File: config.mk
export PLATFORM = asap7
export DESIGN_NAME = data_mem_responder
export DESIGN_NICKNAME = d
export VERILOG_FILES = /design/src/rtl/data_mem_responder.sv
export SDC_FILE = /design/constraint.sdc
export NUM_CORES = 1
export LEC_CHECK = 0
export ABC_AREA = 0
export ABC_CLOCK_PERIOD_IN_PS = 680
export BUFFER_PORTS_ARGS = -buffer_cell BUFx3_ASAP7_75t_R
export CORE_MARGIN = 2
export CORE_UTILIZATION = 40
export CORNER = TC
export CTS_CLUSTER_DIAMETER = 8
export DETAILED_ROUTE_END_ITERATION = 8
export GPL_TIMING_DRIVEN = 0
export SYNTH_ARGS = -nofsm -noshare
export SYNTH_HDL_FRONTEND = slang
export SYNTH_SLANG_ARGS = --single-unit
File: constraint.sdc
# times in ps, capacitances in fF
create_clock -name clk -period 680 [get_ports clk]
set_clock_uncertainty 20 [all_clocks]
set_input_delay 34 -clock clk [delete_from_list [all_inputs] [get_ports clk]]
set_output_delay 34 -clock clk [all_outputs]
set_load 1 [all_outputs]
File: src/rtl/data_mem_responder.sv
// Data-memory responder: accepts single-cycle read/write strobes, waits LATENCY
// cycles, then returns a registered read response or a write acknowledge.
module data_mem_responder #(
    parameter int DATA_W  = 8,
    parameter int ADDR_W  = 4,
    parameter int LATENCY = 2
) (
    input  logic              clk,
    input  logic              reset_n,
    input  logic              mem_read,
    input  logic              mem_write,
    input  logic [ADDR_W-1:0] addr,
    input  logic [DATA_W-1:0] wdata,
    output logic [DATA_W-1:0] rdata,
    output logic              rd_valid,
    output logic              wr_ack,
    output logic              busy,
    output logic              err_conflict,
    output logic              err_overrun
);

    localparam int DEPTH = 1 << ADDR_W;
    localparam logic [3:0] WAIT_INIT = (LATENCY == 0) ? 4'd0 : 4'(LATENCY - 1);

    typedef enum logic [1:0] {
        S_IDLE = 2'd0,
        S_WAIT = 2'd1,
        S_RESP = 2'd2
    } state_t;

    state_t              state, state_next;
    logic [3:0]          wait_cnt, wait_cnt_next;
    logic [ADDR_W-1:0]   cap_addr;
    logic [DATA_W-1:0]   cap_wdata;
    logic                cap_write;
    logic [DATA_W-1:0]   mem [DEPTH];

    logic                accept;
    logic                conflict;
    logic                dropped;
    logic                enter_resp;
    logic                op_write;
    logic [ADDR_W-1:0]   op_addr;
    logic [DATA_W-1:0]   op_wdata;

    always_comb begin
        state_next    = state;
        wait_cnt_next = wait_cnt;
        accept        = 1'b0;
        conflict      = 1'b0;
        case (state)
            S_IDLE: begin
                conflict = mem_read && mem_write;
                accept   = mem_read ^ mem_write;
                if (accept) begin
                    if (LATENCY == 0) begin
                        state_next = S_RESP;
                    end else begin
                        state_next    = S_WAIT;
                        wait_cnt_next = WAIT_INIT;
                    end
                end
            end
            S_WAIT: begin
                if (wait_cnt == 4'd0) begin
                    state_next = S_RESP;
                end else begin
                    wait_cnt_next = wait_cnt - 4'd1;
                end
            end
            S_RESP:  state_next = S_IDLE;
            default: state_next = S_IDLE;
        endcase
    end

    // With zero latency the response edge is the accept edge, so the live request is used.
    always_comb begin
        enter_resp = (state_next == S_RESP);
        dropped    = (state != S_IDLE) && (mem_read || mem_write);
        op_write   = (state == S_IDLE) ? mem_write : cap_write;
        op_addr    = (state == S_IDLE) ? addr      : cap_addr;
        op_wdata   = (state == S_IDLE) ? wdata     : cap_wdata;
    end

    assign busy = (state != S_IDLE);

    always_ff @(posedge clk or negedge reset_n) begin
        if (!reset_n) begin
            state        <= S_IDLE;
            wait_cnt     <= 4'd0;
            cap_addr     <= '0;
            cap_wdata    <= '0;
            cap_write    <= 1'b0;
            rdata        <= '0;
            rd_valid     <= 1'b0;
            wr_ack       <= 1'b0;
            err_conflict <= 1'b0;
            err_overrun  <= 1'b0;
        end else begin
            state        <= state_next;
            wait_cnt     <= wait_cnt_next;
            rd_valid     <= enter_resp && !op_write;
            wr_ack       <= enter_resp && op_write;
            err_conflict <= conflict;
            err_overrun  <= err_overrun || dropped;
            if (accept) begin
                cap_addr  <= addr;
                cap_wdata <= wdata;
                cap_write <= mem_write;
            end
            if (enter_resp && !op_write) begin
                rdata <= mem[op_addr];
            end
        end
    end

    always_ff @(posedge clk or negedge reset_n) begin
        if (!reset_n) begin
            for (int i = 0; i < DEPTH; i++) begin
                mem[i] <= '0;
            end
        end else if (enter_resp && op_write) begin
            mem[op_addr] <= op_wdata;
        end
    end

endmodule
## Word level (Yosys, flattened, before mapping)

Cells that the tools add are included.

- Bits in latches: 0
- Logic and storage cells: 65
- Memories: 0
- Input bits: 16
- Output and inout bits: 13
- RAM bits: 0
- Memory bits (read-only): 0
- Register bits after elaboration: 159

- Shifts and indexed selects: 0
- Multipliers: 0
- $lt $le $gt $ge: 2
- Add/sub/neg operators: 1
- Bitwise operators: 2
- Equality and inequality tests: 4
- Reductions and logical operators: 13
- Muxes and demuxes: 17
- Divide/modulo/power cells: 0

Operators by type and width:

| operator | number |
|---|---|
| $bwmux W128 | 1 |
| $bmux W8 S4 | 1 |
| $demux W8 S4 | 1 |
| $mux W8 | 4 |
| $mux W4 | 3 |
| $pmux W4 S2 | 1 |
| $ge A5 B5 Y1 const B | 1 |
| $logic_and A1 B1 Y1 | 5 |
| $lt A5 B1 Y1 const B | 1 |
| $not A4 Y5 | 1 |
| $logic_not A4 Y1 | 1 |
| $mux W2 | 2 |
| $ne A2 B2 Y1 const B | 2 |
| $pmux W2 S2 | 1 |
| $reduce_bool A2 Y1 | 2 |
| $sub A4 B1 Y4 const B | 1 |
| $mux W1 | 3 |
| $reduce_and A3 Y1 | 1 |
| $eq A2 B1 Y1 const B | 1 |
| $eq A2 B2 Y1 const B | 1 |
| $logic_not A2 Y1 | 1 |
| $logic_or A1 B1 Y1 | 2 |
| $logic_not A1 Y1 | 1 |
| $xor A1 B1 Y1 | 1 |

## Depth between registers and ports, before layout

Gate-level depths: netlist of run 1.

- Depth in word-level cells: 8
- Gate-level depth with buffers: 11
- Mapped depth without buffers: 7

## Least setup slack after synthesis of run 1

OpenSTA, ideal clock, no wires.

- Kind: register to register
- Start point: reg state[0]
- End point: reg mem[110] in the netlist's numbering
- Setup slack: 327.6 ps
- Path buffers: 3
- Library setup time: 18.8 ps
- Clock period less this slack: 352.4 ps
- Stages on the path, launching flop included: 11
- Data required time: 641.2 ps
- Arrival time: 313.5 ps
- Cell sequence: DFFASRHQNx1 > AND2x4 > INVx5 > AND3x4 > NOR2x1 > BUFx6f > OR2x2 > BUFx3 > BUFx4f > NAND2x1 > OA21x2

- Word-level cells in the longest chain between the ends: 8
- Elaborated cells on any way between the ends: 17
- Those cells by class: order compare: 2; eq/ne: 2; mux: 9; bitwise: 1; reduce/logical: 3

Ends and longest elaborated chain:

| item | line | source |
|---|---|---|
| start, declared | 31 | `state_t state, state_next;` |
| start signal, assigned | 100 | `state <= state_next;` |
| $logic_not A2 Y1 | - |  |
| $mux W4 | 81 | `op_addr = (state == S_IDLE) ? addr : cap_addr;` |
| $not A4 Y5 (not written as such) | 123 | `mem[op_addr] <= op_wdata;` |
| $ge A5 B5 Y1 (not written as such) / $lt A5 B1 Y1 (equally long branches) | 123 |  |
| $logic_and A1 B1 Y1 (not written as such) | 123 |  |
| $mux W8 (not written as such) | 123 |  |
| $demux W8 S4 | 123 |  |
| $bwmux W128 | 123 |  |
| end signal, assigned by index | 123 |  |
| end, declared | 36 | `logic [DATA_W-1:0] mem [DEPTH];` |

Several ways; a longest one is shown, not always the timed one.
A chain may end at the register's enable or synchronous reset.

## Final worst setup path of run 1

- Start point: reg state[0]
- End point: reg mem[118] in the netlist's numbering

Same word-level chain as after synthesis.

==> results by group, run 1 <==
Worst setup path
  • CP max stage cell: DFFASRHQNx1
  • CP peak stage delay: between 80 and 90 ps
  • Cells on worst reg2reg path: 9
  • Crit Path Class: flop to flop
  • Worst path arrival time: approximately 450 ps
  • R2R Path Start: state[0]
  • CP startpoint kind: flop
  • CP Data Required Time: ~730 ps
  • Endpoint class of the critical path: flop
  • Reg-to-reg slack, setup: about 270 ps
  • Max FO, Critical Path: 10
  • CP Cell Sequence: AND2x4 -> AND3x1 -> NOR2x1 -> BUFx6f -> OR2x2 -> BUFx3 -> BUFx4f -> NAND2x1 -> OA21x2
  • Worst reg2reg path endpoint: mem[118]

Final layout
  • Layout fillers: 1589
  • Fraction of layout instances using a drive strength above 1: 0.390
  • Area of the multi-input gates: 53.8 sq um
  • Synth-to-Final Area Change: 18.8%
  • Nets: around 1100
  • Register Area: ~60 sq um
  • Inserted Diodes: 0

Logic synthesis
  • Synthesized area per cell: about 0.14 sq um
  • Synth area leader: DFFASRHQNx1
  • Count of different cell masters after synthesis: 31
  • Warnings from Yosys: 1
  • Cell Area, Synth: ~120 sq um
  • Synth Flop Type: DFFASRHQNx1
  • Fraction of the mapped netlist area in adder cells: 0
  • Flops & latches, synth: between 150 and 200
  • Xor and xnor area share after synthesis: 0.00129
  • Complex-gate fraction of the synthesized area: 0.241
  • Count leader, synth: OA21x2
  • Post-synthesis cell count: around 860
  • Area share of the largest cell type after synthesis: 0.484
  • Register area share after synthesis: 0.484
  • Largest family of logic cells by synthesized area: compound AO/OA/AOI/OAI gates
  • Post-synthesis simple-gate area fraction: 0.189
  • Post-synth ARST share: 1.00
  • Synth area leaders: DFFASRHQNx1 (48%), OA21x2 (17%), NAND2x1 (10%)
  • Post-synth top cells: OA21x2 (211), DFFASRHQNx1 (159), NAND2x1 (142), INVx1 (101), NOR2x1 (47)

Route
  • Initial DRT Pass Iterations: 3
  • DR vias: 8883
  • Drt drc: 0
  • Initial DRC count: 187
  • Final wirelength: between 2000 and 3000 um
  • WL per Instance: 2.36 um
  • Via-per-instance ratio: about 7.0
  • Post-route antenna net violation count: 0

STA
  • WHS: ~12 ps
  • Max Freq: about 2500 MHz
  • Final Setup Violations: 0
  • Worst Max-Slew Pin Slew: about 240 ps
  • Max-Slew Margin vs Limit: 0.264
  • Count of final hold-check violations: 0
  • Min Tclk post-route: between 400 and 500 ps
  • RSZ-0062 raised after global routing: false
  • Setup tns final: 0 ps
  • Final Cycle Share: 0.597
  • Final Slew Violations: 0

Min path
  • Hold path start: wdata[5]
  • Hold EP: cap_wdata[5]
  • Hold Path Depth: 7
  • HP Class: primary input to flop

Floorplanning
  • Die extent in x: around 22 um
  • # IOs: 29
  • DIE HEIGHT: ~22 um
  • Initial Utilization: 0.411
  • Row count: 64
  • Die area: between 400 and 500 sq um
  • CORE AREA: about 300 sq um

Global route
  • Vias in the first global route: 7665
  • Largest net degree at the start of global routing: between 60 and 70
  • Aggregate global routing overflow: 0
  • GRT Total Usage: 0.0790
  • First-pass GRT wire length: around 4500 um

CTS
  • CTS Buf Count: 17
  • Cts repair resizes: 0
  • Max Buffers Root-to-Sink: 2
  • CTS Sinks: around 160
  • Clk slew on worst S/H paths: roughly 16 ps
  • Hold-fix buffers, CTS: 60
  • Clk root buf: BUFx4
  • Post-CTS setup buffer count: 0
  • H-tree depth: 4
  • CTS tree: built
  • Clock latency on the worst-skew pair: between 80 and 90 ps

Place
  • HPWL Detailed: approximately 2100 um
  • IO buf count: 28
  • Routability cong.: between 0.5 and 0.6

Outcome
  • Outcome: finished clean

Power
  • Worst ir drop on vdd: around 2200 uV
  • Pwr per Cell Area: 10100 mW/mm^2
  • Int Power: around 900 uW
  • Part of the power in registers: 0.328
  • Clock power frac: 0.164
  • Switching Power: between 500 and 600 uW
  • Leak: between 0.1 and 0.15 uW
  • Sw Share: 0.384
  • Logic pwr share: 0.509

Flow run
  • Max Cap Viol: 0
## cells in the final DEF (no fill, tap or decap), types with 9 or more instances in the layout
cell type    instances
NOR2x1              47
OA21x2             211
OR2x2               19
TIEHIx1            159
BUFx4f               9
OAI22x1             16
INVx1              101
BUFx2               92
BUFx10              18
NAND2x1            142
AO21x1              24
BUFx3               49
OR4x1               25
DFFASRHQNx1        159
## metrics by stage
stage	utilization	total power [uW]	instance area [sq um]	instances	setup slack [ps]
floorplan	-	1090	132	1019	328
global placement	0.454	1240	138	1175	281
detailed placement	0.457	1240	139	1177	282
CTS	0.488	1500	148	1269	276
global route	0.488	1550	148	1269	263
finish	0.488	1500	148	1269	274
## cell families after synthesis
group           count (synthesis)
compound gates                274
buf+inv                       169
xor+xnor                        1
other cells                     1
simple gates                  257
flops                         159
## power groups by stage
stage / Sequential (uW) / Clock (uW) / Combinational [uW]
floorplan: 488 / 0 / 602
global placement: 499 / 0 / 736
detailed placement: 498 / 0 / 741
CTS: 492 / 248 / 762
global route: 498 / 257 / 796
finish: 492 / 246 / 764
## layout make-up
| cell class | instances | area share |
|---|---|---|
| inverter | 102 | 0.0305 |
| timing repair buffer | 90 | 0.0522 |
| tap | 128 | 0.0252 |
| clock inverter | 10 | 0.00640 |
| buffer | 67 | 0.0408 |
| clock buffer | 22 | 0.0277 |
| tie | 159 | 0.0470 |
| sequential | 159 | 0.407 |
| multi-input combinational | 532 | 0.363 |
## flip-flops by register name (all words and copies together), names as in the netlist
register and cells:
state 2, wr_ack 1, err_overrun 1, cap_wdata 8
rdata 8, err_conflict 1, cap_write 1, cap_addr 4
wait_cnt 4, mem 128, rd_valid 1
## worst max path at each step
stage                     slack, ps     start        to
after floorplan                 328  state[0]  mem[110]
final                           274  state[0]  mem[118]
after detailed placement        282  state[0]  rdata[6]
after CTS                       276  state[0]  rdata[6]
after global routing            263  state[0]  mem[109]
after global placement          281  state[0]  rdata[6]
## routing by layer
metal | routed length (um) | part of all wire | up-vias | track usage
M1 | - | - | 3203 | -
M2 | 1230 | 0.41 | 5148 | 0.197
M3 | 1460 | 0.49 | 482 | 0.153
M4 | 240 | 0.080 | 50 | 0.0171
M5 | 64 | 0.021 | 0 | 0.0181
M6 | 0 | 0 | 0 | 0
M7 | 0 | 0 | - | 0
## worst max-delay path: cells and delay by family, from the launching register on
family / cells / cell delay (ps)
simple gates: 5 / 164
flops: 1 / 82
compound gates: 1 / 24
buf+inv: 3 / 85
(Power assumes the default switching activity.)
==> run 2, diff against run 1 <==
Settings changed: ABC_CLOCK_PERIOD_IN_PS 680 to 384.
Clock period 680 ps to 384 ps, I/O delays scaled along.
==> run 2 against run 1 <==
Against the previous run: non-clock buffer count increased by 11; setup slack got worse by 270 ps; count of clock-buffer cells in the layout unchanged; fmax increased by 7.8%; largest power group unchanged; global-route usage about the same; clock power increased by 76%; critical path type unchanged; sequential share of layout area decreased by 0.33 points; cell area increased by 0.82%.
==> results by group, run 2 (synthesis results as in run 1) <==
STA
  • Final Slew Violations: 0
  • Worst Max-Slew Pin Slew: roughly 270 ps
  • Setup tns final: 0 ps
  • Max Freq: about 2700 MHz
  • Max-Slew Margin vs Limit: 0.160
  • Count of final hold-check violations: 0
  • Fin worst setup slack: 7.55 ps
  • Min Tclk post-route: about 380 ps
  • Final Setup Violations: 0
  • RSZ-0062 raised after global routing: false
  • Final Cycle Share: 0.980
  • WHS: between 5 and 6 ps

Final layout
  • Fraction of layout instances using a drive strength above 1: 0.406
  • Largest regs: mem x128, cap_wdata x8, rdata x8
  • Layout fillers: between 1500 and 2000
  • Highest-count cells in the layout ignoring fill and taps: OA21x2 (211), DFFASRHQNx1 (159), TIEHIx1 (159)
  • Largest register FFs: around 130
  • Most common cell after layout, fill and taps aside: OA21x2
  • Inserted Diodes: 0
  • Util after Layout: 0.492
  • Synth-to-Final Area Change: 19.8%
  • Top reg by flops: mem
  • Nets: 1155

Worst setup path
  • Critical path's top delay family: simple AND/OR/NAND/NOR gates
  • Top cell by count, worst path: BUFx6f
  • CP Data Required Time: approximately 440 ps
  • CP max stage cell: DFFASRHQNx1
  • Crit path buffers/inverters: 4
  • Worst reg2reg path endpoint: rdata[7]
  • Cells on worst reg2reg path: 10
  • Crit Path Class: flop to flop
  • Worst path arrival time: approximately 430 ps
  • R2R Path Start: state[1]
  • Endpoint class of the critical path: flop
  • Reg-to-reg slack, setup: about 7.6 ps
  • CP peak stage delay: slightly below 60 ps
  • Max FO, Critical Path: 10
  • CP Cell Sequence: BUFx6f -> AND2x4 -> INVx5 -> AND3x4 -> BUFx6f -> BUFx4f -> OA21x2 -> OR4x1 -> AO222x2 -> OA31x2
  • Crit path depth: 10
  • CP startpoint kind: flop

Global route
  • Largest net degree at the start of global routing: 68
  • Aggregate global routing overflow: 0
  • Vias in the first global route: 7709
  • GRT Total Usage: 0.0795
  • First-pass GRT wire length: 4540 um

Route
  • DR vias: 8818
  • Initial DRT Pass Iterations: 3
  • Drt drc: 0
  • WL per Instance: ~2.3 um
  • WL M2: ~1200 um
  • M3 routed WL: between 1000 and 1500 um
  • Post-route antenna net violation count: 0
  • Initial DRC count: 170
  • M4 wire length: roughly 250 um
  • Via-per-instance ratio: between 6 and 7
  • Final wirelength: 2960 um

Place
  • IO buf count: 28
  • Worst slack at placement: -13.5 ps
  • Routability cong.: about 0.57
  • HPWL Detailed: 2060 um

CTS
  • Clk root buf: BUFx4
  • Clk slew on worst S/H paths: around 16 ps
  • Clock latency on the worst-skew pair: between 80 and 90 ps
  • Max Buffers Root-to-Sink: 2
  • CTS Sinks: roughly 160
  • CTS Buf Count: 17
  • CTS tree: built
  • H-tree depth: 4

Flow run
  • Max Cap Viol: 0

Floorplanning
  • Die area: approximately 470 sq um
  • Die extent in x: around 22 um
  • Row count: 64
  • # IOs: 29
  • DIE HEIGHT: 21.7 um
  • Initial Utilization: 0.411
  • CORE AREA: 303 sq um

Power
  • Pwr per Cell Area: ~18000 mW/mm^2
  • Worst ir drop on vdd: around 3800 uV
  • Leak: between 0.1 and 0.15 uW

Min path
  • HP Class: primary input to asynchronous set/reset pin

Outcome
  • Outcome: finished clean
## run 2: cell count changes in the layout (fill, tap and decap cells not counted)
cell	change
NAND2x2	+2
NOR2x1	-2
BUFx2	+8
AND3x1	-4
BUFx4f	-5
NAND2x1	-2
NOR2x2	+2
AO21x2	+4
AND3x2	+3
AO21x1	-4
AND3x4	+1
BUFx3	+7
BUFx6f	+1
## run 2: stage by stage
stage	power (uW)	cells	cell area [sq um]
global route	2780	1280	149
CTS	2670	1284	149
finish	2680	1280	149
detailed placement	2190	1177	139
floorplan	1930	1019	132
global placement	2190	1175	138
## run 2: timing repair
| item | in CTS | in global routing |
|---|---|---|
| hold endpoints to repair | 227 | 0 |
| setup buffers | 2 | 4 |
| pin swaps | 1 | 1 |
| endpoints found under the setup margin | 83 | 58 |
| resized for setup | 3 | 13 |
| hold buffers | 73 | 0 |
## run 2: final cells by class
| cell class | count | area [sq um] | area share |
|---|---|---|---|
| Sequential cell | 159 | 60.3 | 0.404 |
| Multi-Input combinational cell | 532 | 54.2 | 0.363 |
| Timing Repair Buffer | 109 | 9.26 | 0.0620 |
| Tie cell | 159 | 6.95 | 0.0466 |
| Buffer | 59 | 5.26 | 0.0353 |
| Inverter | 102 | 4.52 | 0.0303 |
| Clock buffer | 22 | 4.10 | 0.0274 |
| Tap cell | 128 | 3.73 | 0.0250 |
| Clock inverter | 10 | 0.948 | 0.00635 |
## run 2: where the power goes
group,switching [uW],internal [uW]
registers,139,730
clock network,202,232
logic,682,699
total,1020,1660
## run 2: worst max-delay path by stage
stage               end        start  slack [ps]
4_1_cts        mem[101]  wait_cnt[0]        0.08
3_5_place_dp   rdata[6]     state[0]         -14
6_report       rdata[7]     state[1]           8
5_1_grt         mem[13]     state[1]         0.5
3_3_place_gp   rdata[6]     state[0]         -15
2_1_floorplan  mem[110]     state[0]          32
## run 2: worst register-to-register path, stage delays in order, from the launching register on
cell	delay (ps)
DFFASRHQNx1	59
BUFx6f	22
AND2x4	26
INVx5	15
AND3x4	39
BUFx6f	21
BUFx4f	23
OA21x2	28
OR4x1	42
AO222x2	45
OA31x2	26
## run 2: metal layers
layer | vias up | global-route usage | part of all wire
M7 | - | 0 | 0
M6 | 0 | 0 | 0
M5 | 0 | 0.0187 | 0.023
M4 | 48 | 0.0172 | 0.084
M3 | 470 | 0.154 | 0.48
M2 | 5075 | 0.198 | 0.41
M1 | 3225 | - | -
==> run 3, diff against run 2 <==
Settings changed: ABC_AREA 0 to 1, CAP_MARGIN set to 20, SETUP_SLACK_MARGIN set to 15.0.
==> run 3 against run 2 <==
Against the previous run: fmax grew 1.5%; core utilization increased by 1.8 points; combinational power grew 57%; die area increased by 6.9%; count of clock-buffer cells in the layout rose by 2; wire length rose by 25%; critical path depth stayed put; largest power group unchanged.
==> results by group, run 3 <==
Floorplanning
  • DIE HEIGHT: approximately 22 um
  • Row count: 67
  • Die area: 501 sq um
  • Initial Utilization: 0.408
  • # IOs: 29
  • CORE AREA: between 300 and 400 sq um
  • Die extent in x: roughly 22 um

Logic synthesis
  • Area share of the largest cell type after synthesis: 0.446
  • Fraction of the mapped netlist area in adder cells: 0
  • Register area share after synthesis: 0.446
  • Synth area leader: DFFASRHQNx1
  • Count leader, synth: OAI21x1
  • Post-synthesis simple-gate area fraction: 0.109
  • Synth area leaders: DFFASRHQNx1 (45%), OAI21x1 (17%), AOI21x1 (12%)
  • Xor and xnor area share after synthesis: 0.00119
  • Post-synthesis cell count: 904
  • Count of different cell masters after synthesis: 24
  • Post-synth top cells: OAI21x1 (196), DFFASRHQNx1 (159), AOI21x1 (139), AO21x1 (136), BUFx2 (59)
  • Synth Flop Type: DFFASRHQNx1
  • Cell Area, Synth: 135 sq um
  • Flops & latches, synth: roughly 160
  • Largest family of logic cells by synthesized area: compound AO/OA/AOI/OAI gates
  • Post-synth ARST share: 1.00
  • Complex-gate fraction of the synthesized area: 0.381
  • Synthesized area per cell: around 0.15 sq um
  • Warnings from Yosys: 1

STA
  • RSZ-0062 raised after global routing: true
  • Final Setup Violations: 0
  • Max Freq: approximately 2700 MHz
  • Worst Max-Slew Pin Slew: 212 ps
  • Count of final hold-check violations: 0
  • Min Tclk post-route: ~370 ps
  • WHS: ~9 ps
  • Final Slew Violations: 0
  • Max-Slew Margin vs Limit: 0.339
  • Final Cycle Share: 0.966

Final layout
  • Finished Layout Cells: approximately 1400
  • Most common cell after layout, fill and taps aside: OAI21x1
  • Inserted Diodes: 0
  • Layout fillers: around 1700
  • Highest-count cells in the layout ignoring fill and taps: OAI21x1 (196), DFFASRHQNx1 (159), TIEHIx1 (159)
  • Synth-to-Final Area Change: 24.9%
  • Top reg by flops: mem
  • Nets: ~1300
  • Fraction of layout instances using a drive strength above 1: 0.261
  • Largest register FFs: between 100 and 150
  • Largest regs: mem x128, cap_wdata x8, rdata x8

Place
  • Placed Instances: roughly 1200
  • Routability cong.: between 0.5 and 0.6
  • HPWL Detailed: around 2500 um
  • IO buf count: 28

Route
  • Initial DRC count: around 210
  • DR vias: between 10000 and 15000
  • WL per Instance: approximately 2.6 um
  • Final wirelength: 3690 um
  • Drt drc: 0
  • Post-route antenna net violation count: 0
  • Via-per-instance ratio: approximately 7.4
  • Initial DRT Pass Iterations: 5

Power
  • Leak: approximately 0.13 uW
  • Total power: about 3500 uW
  • Pwr per Cell Area: just over 20000 mW/mm^2
  • Worst ir drop on vdd: 6460 uV

Worst setup path
  • CP Data Required Time: approximately 430 ps
  • Worst path arrival time: ~420 ps
  • Max FO, Critical Path: 7
  • Endpoint class of the critical path: flop
  • Crit Path Class: flop to flop
  • CP startpoint kind: flop

CTS
  • CTS tree: built
  • CTS Buf Count: 17
  • Max Buffers Root-to-Sink: 2
  • Clk slew on worst S/H paths: between 15 and 20 ps
  • Clock latency on the worst-skew pair: 91 ps
  • H-tree depth: 4
  • CTS Sinks: ~160
  • Clk root buf: BUFx4

Global route
  • Vias in the first global route: slightly below 9000
  • First-pass GRT wire length: between 5000 and 6000 um
  • Aggregate global routing overflow: 0
  • GRT Total Usage: 0.0867
  • Largest net degree at the start of global routing: between 60 and 70

Flow run
  • Max Cap Viol: 0

Outcome
  • Outcome: finished clean

Min path
  • HP Class: primary input to flop
run 3: final timing paths:
check	startpoint	end	slack [ps]	cells after the start
max reg2reg	state[0]	mem[127]	13	10
min reg2reg	wait_cnt[2]	wait_cnt[2]	38	1
max	state[0]	mem[127]	13	10
max in group asynchronous	reset_n	mem[67]	172	6
min	mem_write	cap_write	9	6
min in group asynchronous	reset_n	cap_wdata[0]	9	5
run 3: area by class of cell:
class	instances	area, sq um	share of cell area
flip-flops and latches	159	60.3	0.357
plain buffers	77	8.09	0.0479
clock inverters	7	0.598	0.00354
clock buffers	24	4.48	0.0265
inverters	47	2.16	0.0128
well taps	134	3.91	0.0231
repair buffers	169	15.4	0.0913
multi-input cells	620	67.0	0.397
tie cells	159	6.95	0.0412
run 3: what timing repair did:
action	4_1_cts	5_1_grt
resized for setup	31	72
setup endpoints to repair	132	138
pin swaps	12	21
endpoints found under the hold margin	226	0
hold buffers	75	0
setup buffers	21	34
gates cloned	0	10
run 3: critical path: stages, from the launching register on:
cell,delay [ps]
DFFASRHQNx1,59
BUFx6f,23
AND2x4,25
BUFx12f,20
NOR2x1,9
AO21x2,31
NAND2x2,38
NOR2x2,42
BUFx6f,31
AO21x1,24
OAI21x1,9
run 3: power by group:
group          internal [uW]  total, uW  leakage (uW)  switching, uW
clock network            245        444       0.00726            199
registers                751        888        0.0304            137
logic                    789       2170        0.0954           1380
total                   1790       3500         0.133           1720
run 3: logic make-up after synthesis:
family	after synthesis
other	1
AND/OR/NAND/NOR	143
XOR/XNOR	1
flip-flops	159
buffers and inverters	125
AO/OA/AOI/OAI	475
run 3: metrics by stage:
step / worst slack [ps] / utilization / setup TNS (ps) / area, sq um
floorplan: 22.4 / - / 0 / 142
global placement: -11.4 / 0.448 / -612 / 149
detailed placement: -13.5 / 0.451 / -800 / 149
CTS: 14.1 / 0.491 / 0 / 163
global route: 6.77 / 0.510 / 0 / 169
finish: 13.0 / 0.510 / 0 / 169
run 3: layer usage:
layer	GRT usage	up-vias	wire length, um
M5	0.0175	0	68
M1	-	3637	-
M4	0.0166	47	317
M6	0	0	0
M7	0	-	0
M3	0.179	606	1910
M2	0.206	6079	1390
